[config.mk]
export PLATFORM = asap7
export DESIGN_NAME = truth_table_prober
export DESIGN_NICKNAME = d
export VERILOG_FILES = /design/src/rtl/truth_table_prober.sv
export SDC_FILE = /design/constraint.sdc
export NUM_CORES = 1
export LEC_CHECK = 0
export BUFFER_PORTS_ARGS = -buffer_cell BUFx2_ASAP7_75t_R
export CELL_PAD_IN_SITES_DETAIL_PLACEMENT = 1
export CELL_PAD_IN_SITES_GLOBAL_PLACEMENT = 1
export CORE_MARGIN = 1
export CORE_UTILIZATION = 45
export CORNER = WC
export CTS_CLUSTER_DIAMETER = 15
export DETAILED_ROUTE_END_ITERATION = 8
export GPL_TIMING_DRIVEN = 0
export PLACE_DENSITY = 0.8
export SETUP_SLACK_MARGIN = 20.0
export SYNTH_ARGS = -nofsm -noshare
export SYNTH_HDL_FRONTEND = slang
export SYNTH_SLANG_ARGS = --single-unit
[constraint.sdc]
# times in ps, capacitances in fF
create_clock -name clk -period 490 [get_ports clk]
set_input_delay 73.5 -clock clk [delete_from_list [all_inputs] [get_ports clk]]
set_output_delay 73.5 -clock clk [all_outputs]
set_load 10 [all_outputs]
[src/rtl/truth_table_prober.sv]
`default_nettype none
// ============================================================================
//  Module      : truth_table_prober
//  Description : Sweeps an N-input gate through every input row, waits a
//                settle interval per row, samples the response and assembles
//                the hex truth-table code (row 0 lands in the MSB).
//                Optional build macro: STABILITY_CHECK_EN (adds a per-row
//                early capture and a sticky "unstable" flag).
//  Revision    : 1.0 - initial release
// ============================================================================
module truth_table_prober #(
    parameter int N_IN          = 3,
    parameter int SETTLE_CYCLES = 4,
    parameter int TT_W          = 2**N_IN   // derived; leave at default
) (
    input  logic            clk,
    input  logic            rst_n,
    input  logic            start,
    output logic [N_IN-1:0] dut_in,
    input  logic            dut_out,
    output logic            busy,
    output logic            done,
    output logic [TT_W-1:0] tt_code,
    output logic            valid,
    output logic            unstable
);

    localparam int CNT_W = (SETTLE_CYCLES > 1) ? $clog2(SETTLE_CYCLES) : 1;

    localparam logic [1:0] S_IDLE   = 2'd0;
    localparam logic [1:0] S_SETTLE = 2'd1;
    localparam logic [1:0] S_DONE   = 2'd2;

    localparam logic [CNT_W-1:0] c_cnt_reload = CNT_W'(SETTLE_CYCLES - 1);
    localparam logic [N_IN:0]    c_last_row   = (N_IN+1)'(TT_W - 1);

    logic [1:0]       r_state;
    logic [N_IN:0]    r_row;
    logic [CNT_W-1:0] r_cnt;
    logic [TT_W-1:0]  r_shadow;
    logic [TT_W-1:0]  r_tt_code;
    logic             r_busy;
    logic             r_done;
    logic             r_valid;

    logic             w_sample;
    logic             w_last_row;
    logic [TT_W-1:0]  w_shadow_next;

    // Sampling happens on the edge where the settle counter has run out
    assign w_sample      = (r_state == S_SETTLE) && (r_cnt == '0);
    assign w_last_row    = (r_row == c_last_row);
    assign w_shadow_next = {r_shadow[TT_W-2:0], dut_out};

    // Gate inputs are forced low while idle; in DONE the last row is held
    assign dut_in  = (r_state == S_IDLE) ? '0 : r_row[N_IN-1:0];
    assign busy    = r_busy;
    assign done    = r_done;
    assign tt_code = r_tt_code;
    assign valid   = r_valid;

    // Main sweep FSM: row stepping, settle countdown and code assembly
    always_ff @(posedge clk or negedge rst_n) begin
        if (!rst_n) begin
            r_state   <= S_IDLE;
            r_row     <= '0;
            r_cnt     <= '0;
            r_shadow  <= '0;
            r_tt_code <= '0;
            r_busy    <= 1'b0;
            r_done    <= 1'b0;
            r_valid   <= 1'b0;
        end else begin
            r_done <= 1'b0;
            case (r_state)
                S_IDLE: begin
                    if (start) begin
                        r_state  <= S_SETTLE;
                        r_row    <= '0;
                        r_cnt    <= c_cnt_reload;
                        r_busy   <= 1'b1;
                        r_shadow <= '0;
                    end
                end
                S_SETTLE: begin
                    if (r_cnt == '0) begin
                        r_shadow <= w_shadow_next;
                        if (w_last_row) begin
                            // Code is published only on a complete sweep
                            r_state   <= S_DONE;
                            r_tt_code <= w_shadow_next;
                            r_valid   <= 1'b1;
                            r_done    <= 1'b1;
                            r_busy    <= 1'b0;
                        end else begin
                            r_row <= r_row + (N_IN+1)'(1);
                            r_cnt <= c_cnt_reload;
                        end
                    end else begin
                        r_cnt <= r_cnt - CNT_W'(1);
                    end
                end
                S_DONE: begin
                    r_state <= S_IDLE;
                end
                default: begin
                    r_state <= S_IDLE;
                end
            endcase
        end
    end

`ifdef STABILITY_CHECK_EN
    logic r_early;
    logic r_flag;
    logic r_unstable;
    logic w_early_cap;
    logic w_early_val;
    logic w_mismatch;

    // With a one-cycle settle the row's only edge is the sampling edge, so
    // the early capture degenerates to the sample itself.
    assign w_early_cap = (SETTLE_CYCLES > 1) && (r_state == S_SETTLE) &&
                         (r_cnt == CNT_W'(1));
    assign w_early_val = (SETTLE_CYCLES > 1) ? r_early : dut_out;
    assign w_mismatch  = w_sample && (w_early_val != dut_out);
    assign unstable    = r_unstable;

    // Early capture and sticky per-sweep instability flag
    always_ff @(posedge clk or negedge rst_n) begin
        if (!rst_n) begin
            r_early    <= 1'b0;
            r_flag     <= 1'b0;
            r_unstable <= 1'b0;
        end else begin
            if (w_early_cap) begin
                r_early <= dut_out;
            end
            if ((r_state == S_IDLE) && start) begin
                r_flag <= 1'b0;
            end else if (w_mismatch) begin
                r_flag <= 1'b1;
            end
            if (w_sample && w_last_row) begin
                r_unstable <= r_flag | w_mismatch;
            end
        end
    end
`else
    assign unstable = 1'b0;
`endif

endmodule
`default_nettype wire

[asap7_excerpts/config.mk]
# Excerpt of asap7/config.mk
# A value set with ?= is a default, which the design's own settings replace.
export DONT_USE_CELLS          = *x1p*_ASAP7* *xp*_ASAP7*
export DONT_USE_CELLS          += SDF* ICG*
export PLACE_DENSITY ?= 0.60
export MIN_ROUTING_LAYER       ?= M2
export MIN_CLK_ROUTING_LAYER   ?= M4
export MAX_ROUTING_LAYER       ?= M7
[asap7_excerpts/tech.lef]
# Excerpt of asap7/lef/asap7_tech_1x_201209.lef
LAYER M1
  TYPE ROUTING ;
  DIRECTION VERTICAL ;
  PITCH 0.036 ;
  WIDTH 0.018 ;
END M1
LAYER M2
  TYPE ROUTING ;
  DIRECTION HORIZONTAL ;
  WIDTH 0.018 ;
  PITCH 0.045 0.036 ;
END M2
LAYER M3
  TYPE ROUTING ;
  DIRECTION VERTICAL ;
  PITCH 0.036 ;
  WIDTH 0.018 ;
END M3
LAYER M4
  TYPE ROUTING ;
  DIRECTION HORIZONTAL ;
  PITCH 0.048 ;
  WIDTH 0.024 ;
END M4
LAYER M5
  TYPE ROUTING ;
  DIRECTION VERTICAL ;
  PITCH 0.048 ;
  WIDTH 0.024 ;
END M5
LAYER M6
  TYPE ROUTING ;
  DIRECTION HORIZONTAL ;
  PITCH 0.064 ;
  WIDTH 0.032 ;
END M6
LAYER M7
  TYPE ROUTING ;
  DIRECTION VERTICAL ;
  PITCH 0.064 ;
  WIDTH 0.032 ;
  TYPE ROUTING ;
  DIRECTION VERTICAL ;
END M7
# Excerpt of asap7/lef/asap7sc7p5t_28_R_1x_220121a.lef
SITE asap7sc7p5t
  CLASS CORE ;
  SIZE 0.054 BY 0.270 ;
END asap7sc7p5t
[asap7_excerpts/setRC.tcl]
# Excerpt of asap7/setRC.tcl
# kohm/um and fF/um, for estimates until the routed wires are extracted.
set_layer_rc -layer M2 -resistance 4.62311E-02 -capacitance 1.84542E-01
set_layer_rc -layer M3 -resistance 3.63251E-02 -capacitance 1.53955E-01
set_layer_rc -layer M4 -resistance 2.03083E-02 -capacitance 1.89434E-01
set_layer_rc -layer M5 -resistance 1.93005E-02 -capacitance 1.71593E-01
set_layer_rc -layer M6 -resistance 1.18619E-02 -capacitance 1.76146E-01
set_layer_rc -layer M7 -resistance 1.25311E-02 -capacitance 1.47030E-01
set_wire_rc -signal -resistance 3.23151E-02 -capacitance 1.73323E-01
set_wire_rc -clock -resistance 5.13971E-02 -capacitance 1.44549E-01
[asap7_excerpts/cells.lib]
/* Parts of the Liberty data used for synthesis and timing (excerpt, values as in the source).
   Cells: for some kinds of gate, the type with the most total area after synthesis (run 1). It also
   covers part of the worst setup path after layout (run 1). Delay tables are given for some arcs of
   that path, cut to the rows and columns near its slews and loads. The other tables are samples,
   cut to their first index points. Units and nominal conditions, the same in each file, are given
   once. Other cells, attributes and tables are omitted. */
/* asap7/lib/NLDM/asap7sc7p5t_INVBUF_RVT_SS_nldm_220122.lib.gz */
library (asap7sc7p5t_INVBUF_RVT_SS_nldm_211120) {
  delay_model : table_lookup;
  capacitive_load_unit (1,ff);
  leakage_power_unit : "1pW";
  time_unit : "1ps";
  voltage_unit : "1V";
  nom_temperature : 100;
  nom_voltage : 0.63;
  operating_conditions (PVT_0P63V_100C) {
    process : 1;
    temperature : 100;
    voltage : 0.63;
  }
  lu_table_template (delay_template_7x7_x1) {
    variable_1 : input_net_transition;
    variable_2 : total_output_net_capacitance;
  }
  cell (BUFx2_ASAP7_75t_R) {
    area : 0.0729;
    pin (Y) {
      direction : output;
      function : "A";
      timing () {
        related_pin : "A";
        timing_sense : positive_unate;
        timing_type : combinational;
        cell_rise (delay_template_7x7_x1) {
          index_1 ("10, 20, 40, 80");
          index_2 ("5.76, 11.52, 23.04");
          values ( \
            "41.1868, 59.9505, 96.839", \
            "44.8399, 63.53, 100.531", \
            "51.6744, 70.2806, 107.291", \
            "62.1418, 80.8792, 117.768" \
          );
        }
      }
    }
    pin (A) {
      direction : input;
      capacitance : 0.5065;
    }
  }
  cell (BUFx6f_ASAP7_75t_R) {
    area : 0.1458;
    pin (Y) {
      direction : output;
      function : "A";
      timing () {
        related_pin : "A";
        timing_sense : positive_unate;
        timing_type : combinational;
        cell_fall (delay_template_7x7_x1) {
          index_1 ("40, 80");
          index_2 ("5.76, 11.52");
          values ( \
            "39.0962, 44.7122", \
            "49.4843, 55.4354" \
          );
        }
      }
    }
    pin (A) {
      direction : input;
      capacitance : 1.11924;
    }
  }
  cell (INVx1_ASAP7_75t_R) {
    area : 0.04374;
    leakage_power () {
      value : 707.158;
    }
    pin (Y) {
      direction : output;
      function : "!A";
    }
    pin (A) {
      direction : input;
      capacitance : 0.578766;
    }
  }
}
/* asap7/lib/NLDM/asap7sc7p5t_OA_RVT_SS_nldm_211120.lib.gz */
library (asap7sc7p5t_OA_RVT_SS_nldm_211120) {
  cell (OA21x2_ASAP7_75t_R) {
    area : 0.10206;
    leakage_power () {
      value : 2495.68;
    }
    pin (Y) {
      direction : output;
      function : "(A1 * B) + (A2 * B)";
    }
    pin (A1) {
      direction : input;
      capacitance : 0.513005;
    }
    pin (A2) {
      direction : input;
      capacitance : 0.542924;
    }
    pin (B) {
      direction : input;
      capacitance : 0.531608;
    }
  }
}
/* asap7/lib/NLDM/asap7sc7p5t_SEQ_RVT_SS_nldm_220123.lib */
library (asap7sc7p5t_SEQ_RVT_SS_nldm_220123) {
  lu_table_template (delay_template_7x7) {
    variable_1 : input_net_transition;
    variable_2 : total_output_net_capacitance;
  }
  power_lut_template (passive_power_template_7x1) {
    variable_1 : input_transition_time;
  }
  cell (DFFASRHQNx1_ASAP7_75t_R) {
    area : 0.37908;
    leakage_power () {
      value : 4004.39;
    }
    pin (QN) {
      direction : output;
      function : "IQN";
      timing () {
        related_pin : "CLK";
        timing_sense : non_unate;
        timing_type : rising_edge;
        cell_fall (delay_template_7x7) {
          index_1 ("40, 80, 160");
          index_2 ("0.72, 1.44");
          values ( \
            "92.7843, 102.134", \
            "103.8, 113.186", \
            "119.48, 128.851" \
          );
        }
      }
    }
    pin (CLK) {
      direction : input;
      capacitance : 0.433982;
      internal_power () {
        when : "(!D * !RESETN * !SETN * !QN)";
        rise_power (passive_power_template_7x1) {
          index_1 ("5, 10, 20");
          values ( \
            "0.212268, 0.210696, 0.208206" \
          );
        }
      }
    }
    pin (D) {
      direction : input;
      capacitance : 0.527811;
    }
    pin (RESETN) {
      direction : input;
      capacitance : 0.704025;
    }
    pin (SETN) {
      direction : input;
      capacitance : 1.02641;
    }
    ff (IQN,IQNN) {
      clear : "!SETN";
      clocked_on : "CLK";
      next_state : "!D";
      preset : "!RESETN";
    }
  }
}
/* asap7/lib/NLDM/asap7sc7p5t_SIMPLE_RVT_SS_nldm_211120.lib.gz */
library (asap7sc7p5t_SIMPLE_RVT_SS_nldm_211120) {
  lu_table_template (delay_template_7x7_x1) {
    variable_1 : input_net_transition;
    variable_2 : total_output_net_capacitance;
  }
  power_lut_template (power_template_7x7_x1) {
    variable_1 : input_transition_time;
    variable_2 : total_output_net_capacitance;
  }
  cell (AND2x2_ASAP7_75t_R) {
    area : 0.08748;
    pin (Y) {
      direction : output;
      function : "(A * B)";
      timing () {
        related_pin : "A";
        timing_sense : positive_unate;
        timing_type : combinational;
        cell_fall (delay_template_7x7_x1) {
          index_1 ("20, 40");
          index_2 ("2.88, 5.76, 11.52");
          values ( \
            "39.6551, 47.6741, 62.2518", \
            "47.0452, 55.0957, 69.66" \
          );
        }
      }
    }
    pin (A) {
      direction : input;
      capacitance : 0.447496;
    }
    pin (B) {
      direction : input;
      capacitance : 0.490388;
    }
  }
  cell (NAND2x1_ASAP7_75t_R) {
    area : 0.08748;
    leakage_power () {
      value : 1019.9;
    }
    pin (Y) {
      direction : output;
      function : "(!A) + (!B)";
      internal_power () {
        related_pin : "B";
        rise_power (power_template_7x7_x1) {
          index_1 ("5, 10, 20");
          index_2 ("0.72, 1.44");
          values ( \
            "0.154834, 0.159677", \
            "0.148475, 0.154539", \
            "0.143537, 0.146808" \
          );
        }
      }
    }
    pin (A) {
      direction : input;
      capacitance : 0.924899;
    }
    pin (B) {
      direction : input;
      capacitance : 0.924444;
    }
  }
  cell (NOR2x1_ASAP7_75t_R) {
    area : 0.08748;
    pin (Y) {
      direction : output;
      function : "(!A * !B)";
      timing () {
        related_pin : "B";
        timing_sense : negative_unate;
        timing_type : combinational;
        cell_rise (delay_template_7x7_x1) {
          index_1 ("20, 40");
          index_2 ("0.72, 1.44");
          values ( \
            "16.5138, 21.2471", \
            "20.4932, 26.8619" \
          );
        }
      }
    }
    pin (A) {
      direction : input;
      capacitance : 0.940205;
    }
    pin (B) {
      direction : input;
      capacitance : 0.955654;
    }
  }
  cell (OR3x1_ASAP7_75t_R) {
    area : 0.08748;
    leakage_power () {
      value : 1201.74;
    }
    pin (Y) {
      direction : output;
      function : "(A) + (B) + (C)";
    }
    pin (A) {
      direction : input;
      capacitance : 0.549179;
    }
    pin (B) {
      direction : input;
      capacitance : 0.510903;
    }
    pin (C) {
      direction : input;
      capacitance : 0.511424;
    }
  }
}
Use of the excerpt's cells after synthesis (run 1):

Instances and area
* DFFASRHQNx1: count 26, area of all instances 9.856 um2
* NAND2x1: count 13, area of all instances 1.137 um2
* OA21x2: count 10, area of all instances 1.021 um2
* OR3x1: count 10, area of all instances 0.875 um2
* INVx1: count 16, area of all instances 0.700 um2
* BUFx6f: count 3, area of all instances 0.437 um2
* NOR2x1: count 4, area of all instances 0.350 um2
* AND2x2: count 3, area of all instances 0.262 um2
* BUFx2: count 2, area of all instances 0.146 um2
* other types (20): count 32, area of all instances 3.995 um2
* all cells: count 119, area of all instances 18.779 um2

Slew, load and delay along the final worst setup path (run 1):

Loads are pin plus wire capacitance. Wire resistance can move a delay away from a plain table lookup.

* path type: reg-to-output
* clock arrival at the launching flip-flop: 74.3 ps

Arcs
* DFFASRHQNx1: timing arc CLK->QN, edge in and out rise->fall, input wire delay 0.0 ps, input transition 66.3 ps, output load 1.29 fF, cell delay 107.5 ps, arrival at the output 181.8 ps
* BUFx6f: timing arc A->Y, edge in and out fall->fall, input wire delay 0.1 ps, input transition 42.5 ps, output load 7.36 fF, cell delay 40.9 ps, arrival at the output 222.9 ps
* AND2x2: timing arc A->Y, edge in and out fall->fall, input wire delay 1.1 ps, input transition 21.2 ps, output load 3.26 fF, cell delay 41.1 ps, arrival at the output 265.0 ps
* NOR2x1: timing arc B->Y, edge in and out fall->rise, input wire delay 0.2 ps, input transition 24.6 ps, output load 0.64 fF, cell delay 16.8 ps, arrival at the output 282.0 ps
* BUFx2: timing arc A->Y, edge in and out rise->rise, input wire delay 0.1 ps, input transition 29.3 ps, output load 10.31 fF, cell delay 62.0 ps, arrival at the output 344.1 ps

* data arrival time: 345.4 ps
* required time: 416.5 ps
* slack: 71.1 ps

==> flow_summary.json, run 1 <==
{
  "placed_area_um2": 22.45,
  "grtUsageTotal": 0.05967,
  "grt_max_degree": 27,
  "cp_cell_sequence": "BUFx6f > AND2x2 > NOR2x1 > BUFx2",
  "cts_buffers": 3,
  "gp_congestion": 0.4676,
  "worstPathMaxFanout": 10,
  "port_buffers": 17,
  "overflow": 0,
  "vias": 1192,
  "slowest_stage": "DFFASRHQNx1",
  "initial_core_util": 0.4706,
  "ir_drop_uv": 3418,
  "startpoint_type": "flip-flop",
  "status": "finished, final reports clean",
  "synth_seq_area_share": 0.5248,
  "drv_cap": 0,
  "critPathRequiredTime_ps": 417,
  "place_ws_ps": 110.7,
  "synth.avg_cell_area_um2": 0.1578,
  "min_period_ps": 418.9,
  "antenna_left": 0,
  "die_h_um": 8.459,
  "clock-sinks": 26,
  "grt_pass1_wl_um": 529,
  "yosys-top-cells-count": "26 x DFFASRHQNx1, 16 x INVx1, 13 x NAND2x1, 10 x OA21x2, 10 x OR3x1",
  "fin_crit_sh": 0.8550,
  "ys_ff_latch": 26,
  "die_area_um2": 71.55,
  "viasPerCell": 5.649,
  "wire_per_inst_um": 1.455,
  "fmax_mhz": 2387,
  "stdcell_area_um2": 22.74,
  "dp_hpwl_um": 230,
  "power_uw": 288.3,
  "drt_iter0_drc": 20,
  "nNetsFinal": 170,
  "yosys_warnings": 1,
  "die_w_um": 8.459,
  "setup_viol_count_final": 0,
  "h-tree-depth": 1,
  "relSlewSlack": 0.4455,
  "synth_async_sr_flop_share": 1.000,
  "clkSlewWorstSetupHoldPaths_ps": 70,
  "synth.largest_area_cell": "DFFASRHQNx1",
  "final_layout_size_suffix_gt1_frac": 0.2970,
  "worstPathArrival_ps": 345,
  "final_cells": 211,
  "tns_ps": 0,
  "grt_pass1_vias": 1172,
  "ys_types": 29,
  "clk_path_buf_depth": 2,
  "holdBufCountCts": 0,
  "syn_inst": 119,
  "path_class": "flip-flop to output pin",
  "clk_latency_ps": 76,
  "cts_resized": 0,
  "setup_ws_ps": 71.05,
  "finalMaxSlewViolations": 0,
  "drc_errors": 0,
  "routed_wl_um": 307,
  "leakage_nw": 208.3,
  "cp_slowest_stage_delay_ps": 107,
  "post-route-util": 0.5700,
  "rsz0062_at_grt": "false",
  "ios": 19,
  "hold_ws_ps": 16.14,
  "yosys-top-cells-area": "DFFASRHQNx1 52%, NAND2x1 6.1%, OA21x2 5.4%",
  "finClkSkew_ps": 8.338,
  "hold_viol_final": 0,
  "core_area_um2": 39.91,
  "placed_cells": 207,
  "root_buffer": "BUFx2",
  "num_antenna_cells": 0,
  "syn_to_final_growth_pct": 21.12,
  "synth_area_um2": 18.78,
  "synth_top_area_frac": 0.5248,
  "powerDensity_nw_per_um2": 12680,
  "cp-end-kind": "output pin",
  "postCtsSetupBuffers": 0,
  "synth_ff_type": "DFFASRHQNx1",
  "cts_tree": "done",
  "dr.pass1.iters": 2,
  "rows": 23,
  "worstHoldPathType": "input pin to flip-flop",
  "yosysMostFrequentCell": "DFFASRHQNx1",
  "tightest_slew_ps": 177.4
}
report_power, final:
part	switching, mW	total [mW]	internal (mW)
Clock	0.0148	0.0206	0.00573
Combinational	0.110	0.173	0.0635
Sequential	0.0167	0.0944	0.0776
placed cells by master, fill, tap and decap left out, drive strengths merged, types with 2 or more instances in the layout:
master | netlist | layout
AO21 | 4 | 4
TIEHI | 1 | 26
AND5 | 2 | 2
OA21 | 10 | 10
DFFASRHQN | 26 | 26
BUF | 7 | 27
INV | 17 | 18
AND3 | 2 | 2
NOR2 | 4 | 4
OR3 | 10 | 10
OA211 | 2 | 2
OAI21 | 8 | 8
NAND2 | 13 | 13
AND2 | 3 | 3
path summary, 6_finish.rpt:
kind	startpoint	to	slack, ps	cells past startpoint
hold reg to reg	tt_code[0]$_DFFE_PN0P_	tt_code[0]$_DFFE_PN0P_	81	1
max in group asynchronous	rst_n	r_row[2]$_DFFE_PN0P_	429	1
setup / recovery	r_state[1]$_DFFE_PN0P_	dut_in[0]	71	4
setup reg to reg	r_row[0]$_DFFE_PN0P_	tt_code[0]$_DFFE_PN0P_	103	6
min in group asynchronous	rst_n	r_shadow[5]$_DFFE_PN0P_	16	1
hold / removal	dut_out	tt_code[0]$_DFFE_PN0P_	16	3
routing by layer:
layer,GRT usage,share of wire,wire [µm],up-vias
M7,0,0,0,-
M3,0.1195,0.50,152,50
M4,0.01261,0.055,17,15
M5,0.02457,0.042,13,0
M2,0.1361,0.40,124,676
M6,0,0,0,0
M1,-,-,-,451
worst max-delay path: cells and delay by family, from the launching register on:
kind                   cells  cell delay (ps)
flip-flops                 1              107
AND/OR/NAND/NOR            2               58
buffers and inverters      2              103
flip-flops by register name, indices dropped and copies added (netlist names):
| name | cells |
|---|---|
| r_state | 2 |
| r_row | 4 |
| busy | 1 |
| r_cnt | 2 |
| r_shadow | 7 |
| done | 1 |
| valid | 1 |
| tt_code | 8 |
cells by family (layout without fill, tap and decap cells):
kind of cell,after synthesis,after routing,share of synthesized area
other cells,2,27,0.004658
flops,26,26,0.5248
compound gates,29,29,0.1817
simple gates,38,38,0.1972
buf+inv,24,45,0.09161
layout make-up:
cell class | count | area, µm²
well taps | 46 | 1.341
clock buffers | 3 | 0.2187
repair buffers | 17 | 1.239
clock inverters | 1 | 0.07290
flip-flops and latches | 26 | 9.856
fillers | 297 | 17.16
multi-input cells | 67 | 7.115
inverters | 17 | 0.7582
tie cells | 27 | 1.181
plain buffers | 7 | 0.9623
No activity file was read; power rests on OpenSTA's default activity.
==> run 2, diff against run 1 <==
Settings changed: CORE_ASPECT_RATIO from default to 0.9.
==> run 2 against run 1 <==
  * Core utilization fell by 0.16 points
  * Hold slack got worse by 1.8 ps
  * Power rose by 2.2%
  * Register-to-register slack barely moved
  * Combinational power barely moved
  * Critical path depth did not move
  * Fmax rose by 0.79%
  * Clock power rose by 20%
  * Setup slack improved by 3.3 ps
  * Global-route usage rose by 0.069 points
  * Critical path type unchanged
==> flow_summary.json, run 2 (same netlist as run 1, synthesis figures left out) <==
{
  "dr.pass1.iters": 2,
  "gp_congestion": 0.4882,
  "clk_latency_ps": 75,
  "drv_cap": 0,
  "root_buffer": "BUFx2",
  "cp_slowest_stage_delay_ps": 104,
  "ios": 19,
  "routed_wl_um": 332,
  "num_antenna_cells": 0,
  "slowest_stage": "DFFASRHQNx1",
  "fin_crit_sh": 0.8483,
  "mostFrequentLayoutCells": "26 x DFFASRHQNx1, 26 x TIEHIx1, 22 x BUFx2",
  "placed_area_um2": 22.39,
  "vias": 1215,
  "grt_max_degree": 27,
  "power_uw": 294.6,
  "core_area_um2": 40.10,
  "powerDensity_nw_per_um2": 12930,
  "path_class": "flip-flop to output pin",
  "worstPathMaxFanout": 8,
  "cp-end-kind": "output pin",
  "dp_hpwl_um": 240.9,
  "critPathRequiredTime_ps": 417,
  "rows": 22,
  "final_cells": 209,
  "die_h_um": 8.128,
  "cp_cell_sequence": "BUFx4f > AND2x2 > NOR2x1 > BUFx2",
  "overflow": 0,
  "status": "finished, final reports clean",
  "cts_resized": 0,
  "viasPerCell": 5.813,
  "rsz0062_at_grt": "false",
  "nNetsFinal": 170,
  "wire_per_inst_um": 1.589,
  "stdcell_area_um2": 22.79,
  "rrSetupSlack_ps": 102,
  "drt_iter0_drc": 54,
  "cts_buffers": 3,
  "grtUsageTotal": 0.06036,
  "postCtsSetupBuffers": 0,
  "pwr-share-clk": 0.084,
  "grt_pass1_vias": 1137,
  "fmax_mhz": 2406,
  "wl_m3_um": 166,
  "crit_path_start": "r_state[0]$_DFFE_PN0P_",
  "post-route-util": 0.5684,
  "worstHoldPathType": "input pin to asynchronous set/reset pin",
  "tns_ps": 0,
  "placed_cells": 205,
  "leakage_nw": 210.5,
  "tightest_slew_ps": 175.9,
  "antenna_left": 0,
  "die_w_um": 8.809,
  "p_int_uw": 151.5,
  "relSlewSlack": 0.4502,
  "setup_viol_count_final": 0,
  "combPwrFrac": 0.595,
  "cts_tree": "done",
  "worstPathArrival_ps": 342,
  "min_period_ps": 415.7,
  "clkSlewWorstSetupHoldPaths_ps": 67,
  "r2r_cells": 6,
  "port_buffers": 17,
  "clock-sinks": 26,
  "reg2reg_to": "tt_code[0]$_DFFE_PN0P_",
  "holdBufCountCts": 0,
  "finClkSkew_ps": 6.870,
  "initial_core_util": 0.4684,
  "drc_errors": 0,
  "largest_reg_flops": 8,
  "syn_to_final_growth_pct": 21.35,
  "finalMaxSlewViolations": 0,
  "die_area_um2": 71.60,
  "ir_drop_uv": 3389,
  "grt_pass1_wl_um": 540,
  "hold_viol_final": 0,
  "clk_path_buf_depth": 2,
  "power_switching_uw": 142.9,
  "h-tree-depth": 1,
  "dr_wl_m4_um": 21,
  "final_layout_size_suffix_gt1_frac": 0.2970,
  "wl_m2_um": 129,
  "r2r_start": "r_row[0]$_DFFE_PN0P_",
  "power_switching_share": 0.4850,
  "pwr-share-seq": 0.321,
  "startpoint_type": "flip-flop"
}
## run 2: power groups by stage
| stage | logic, mW | clock network (mW) | registers (mW) |
|---|---|---|---|
| floorplan | 0.149 | 0 | 0.0938 |
| global placement | 0.172 | 0 | 0.0952 |
| detailed placement | 0.175 | 0 | 0.0960 |
| CTS | 0.176 | 0.0250 | 0.0947 |
| global route | 0.182 | 0.0265 | 0.0960 |
| finish | 0.175 | 0.0247 | 0.0945 |
## run 2: critical path: cells and delay by family, from the launching register on
| kind | cells | cell delay (ps) |
|---|---|---|
| buffers and inverters | 2 | 105 |
| flip-flops | 1 | 104 |
| AND/OR/NAND/NOR | 2 | 57 |
## run 2: routing by layer
layer	share of wire	track usage
M3	0.50	0.1182
M2	0.39	0.1361
M7	0	0
M5	0.045	0.02696
M6	0	0
M4	0.063	0.01447
## run 2: final cells by class
cell class              instances  area [µm²]
clock buffers                   4      0.3937
tie cells                      27       1.181
flip-flops and latches         26       9.856
multi-input cells              67       7.115
fillers                       285       17.31
plain buffers                   7      0.9623
well taps                      44       1.283
repair buffers                 17       1.239
inverters                      17      0.7582
## run 2: worst max-delay path by stage
| stage | endpoint | cells after the start |
|---|---|---|
| final | dut_in[0] | 4 |
| after global routing | dut_in[2] | 4 |
| after CTS | dut_in[0] | 4 |
| after detailed placement | tt_code[0]$_DFFE_PN0P_ | 6 |
| after global placement | tt_code[0]$_DFFE_PN0P_ | 6 |
| after floorplan | tt_code[1]$_DFFE_PN0P_ | 5 |
## run 2: stage by stage
step           setup slack [ps]  hold WS [ps]
6_report                  74.34         14.37
5_1_grt                   61.10         12.12
4_1_cts                   74.14         16.07
3_5_place_dp              111.4         84.57
3_3_place_gp              116.4         82.02
2_1_floorplan             133.7         45.25
==> run 3, diff against run 2 <==
Clock period 490 ps to 400 ps, I/O delays scaled along.
==> run 3 against run 2 <==
  * Die area did not move
  * Final cell count rose by 4.3%
  * Largest power group unchanged
  * Core utilization rose by 3.2 points
==> flow_summary.json, run 3 (same netlist as run 1, synthesis figures left out) <==
{
  "ios": 19,
  "power_switching_uw": 181.6,
  "tightest_slew_ps": 176.8,
  "die_w_um": 8.809,
  "clkSlewWorstSetupHoldPaths_ps": 68,
  "critPathRequiredTime_ps": 448,
  "wl_m2_um": 140,
  "finClkSkew_ps": 8.261,
  "grtUsageTotal": 0.06167,
  "clock-sinks": 26,
  "cp-end-kind": "flip-flop",
  "cts_tree": "done",
  "setup_viol_count_final": 0,
  "startpoint_type": "flip-flop",
  "relSlewSlack": 0.4476,
  "ir_drop_uv": 4276,
  "grt_pass1_vias": 1149,
  "powerDensity_nw_per_um2": 15830,
  "drt_iter0_drc": 29,
  "leakage_nw": 233.6,
  "fin_crit_sh": 0.9297,
  "wl_m3_um": 188,
  "grt_max_degree": 27,
  "hold_viol_final": 0,
  "rsz0062_at_grt": "false",
  "wire_per_inst_um": 1.670,
  "worstHoldPathType": "input pin to asynchronous set/reset pin",
  "largest_reg_flops": 8,
  "path_class": "flip-flop to flip-flop",
  "status": "finished, final reports clean",
  "post-route-util": 0.6007,
  "dp_hpwl_um": 240.9,
  "power_switching_share": 0.4763,
  "routed_wl_um": 364,
  "pwr-share-clk": 0.080,
  "initial_core_util": 0.4684,
  "vias": 1252,
  "clk_latency_ps": 76,
  "grt_pass1_wl_um": 553,
  "worstPathArrival_ps": 420,
  "h-tree-depth": 1,
  "p_int_uw": 199.4,
  "pwr-share-seq": 0.300,
  "final_layout_size_suffix_gt1_frac": 0.3391,
  "dr_wl_m4_um": 23,
  "clk_path_buf_depth": 2,
  "r2r_start": "r_row[1]$_DFFE_PN0P_",
  "die_area_um2": 71.60,
  "core_area_um2": 40.10,
  "port_buffers": 17,
  "mostFrequentLayoutCells": "26 x BUFx2, 26 x DFFASRHQNx1, 26 x TIEHIx1",
  "fillers": 296,
  "finalMaxSlewViolations": 0,
  "rows": 22,
  "overflow": 0,
  "drc_errors": 0,
  "r2r_cells": 7,
  "worstPathMaxFanout": 10,
  "dr.pass1.iters": 4,
  "nNetsFinal": 179,
  "fmax_mhz": 2689,
  "crit_path_start": "r_row[1]$_DFFE_PN0P_",
  "gp_congestion": 0.4882,
  "cts_buffers": 3,
  "combPwrFrac": 0.620,
  "syn_to_final_growth_pct": 28.26,
  "die_h_um": 8.128,
  "min_period_ps": 371.9,
  "drv_cap": 0,
  "viasPerCell": 5.743,
  "tns_ps": 0,
  "root_buffer": "BUFx2",
  "num_antenna_cells": 0,
  "antenna_left": 0
}
-- run 3: timing repair --
| item | CTS | global route |
|---|---|---|
| endpoints found under the hold margin | 0 | 1 |
| endpoints found under the setup margin | 11 | 11 |
| hold buffers | 0 | 1 |
| setup buffers | 4 | 2 |
| resized for setup | 10 | 2 |
| cloned | 0 | 2 |
| pin swaps | 0 | 1 |
-- run 3: through the flow --
stage               total power, mW  hold WS (ps)  setup WS (ps)  area, µm²  cells
floorplan                    0.2969         31.75          43.75      19.87    144
global placement             0.3278         82.02          26.41      22.39    205
detailed placement           0.3324         84.57          21.38      22.39    205
CTS                          0.3726         2.573          24.52      23.33    213
global route                 0.3933         1.239          20.97      24.09    218
finish                       0.3813         1.137          28.12      24.09    218
-- run 3: layout make-up --
cell class,instances,area (µm²),area share
Buffer,7,0.9914,0.04116
Clock buffer,4,0.3937,0.01634
Inverter,17,0.7582,0.03148
Multi-Input combinational cell,68,7.567,0.3142
Sequential cell,26,9.856,0.4092
Tap cell,44,1.283,0.05327
Tie cell,27,1.181,0.04903
Timing Repair Buffer,25,2.056,0.08535
-- run 3: layer usage --
layer / GRT usage / share of wire
M4: 0.01447 / 0.063
M5: 0.02636 / 0.030
M7: 0 / 0
M3: 0.1226 / 0.52
M6: 0 / 0
M2: 0.1381 / 0.38
-- run 3: critical path, cell delays in order (launching register included) --
cell,delay (ps)
DFFASRHQNx1,107
BUFx6f,40
NOR3x2,32
AND5x2,72
BUFx6f,34
BUFx12f,28
NAND2x1,15
OAI21x1,12
-- run 3: power by group through the flow --
stage                     Combinational (mW)  Sequential, mW  Clock, mW
after floorplan                        0.182           0.115          0
after global routing                   0.245           0.116     0.0326
after CTS                              0.227           0.115     0.0307
final                                  0.236           0.114     0.0306
after detailed placement               0.215           0.118          0
after global placement                 0.211           0.117          0
-- run 3: path summary, 6_finish.rpt --
kind,to,slack (ps)
setup / recovery,tt_code[0]$_DFFE_PN0P_,28
hold / removal,tt_code[6]$_DFFE_PN0P_,1
setup reg to reg,tt_code[0]$_DFFE_PN0P_,28
hold reg to reg,tt_code[0]$_DFFE_PN0P_,84
max in group asynchronous,r_shadow[3]$_DFFE_PN0P_,353
min in group clk,busy$_DFFE_PN0P_,28
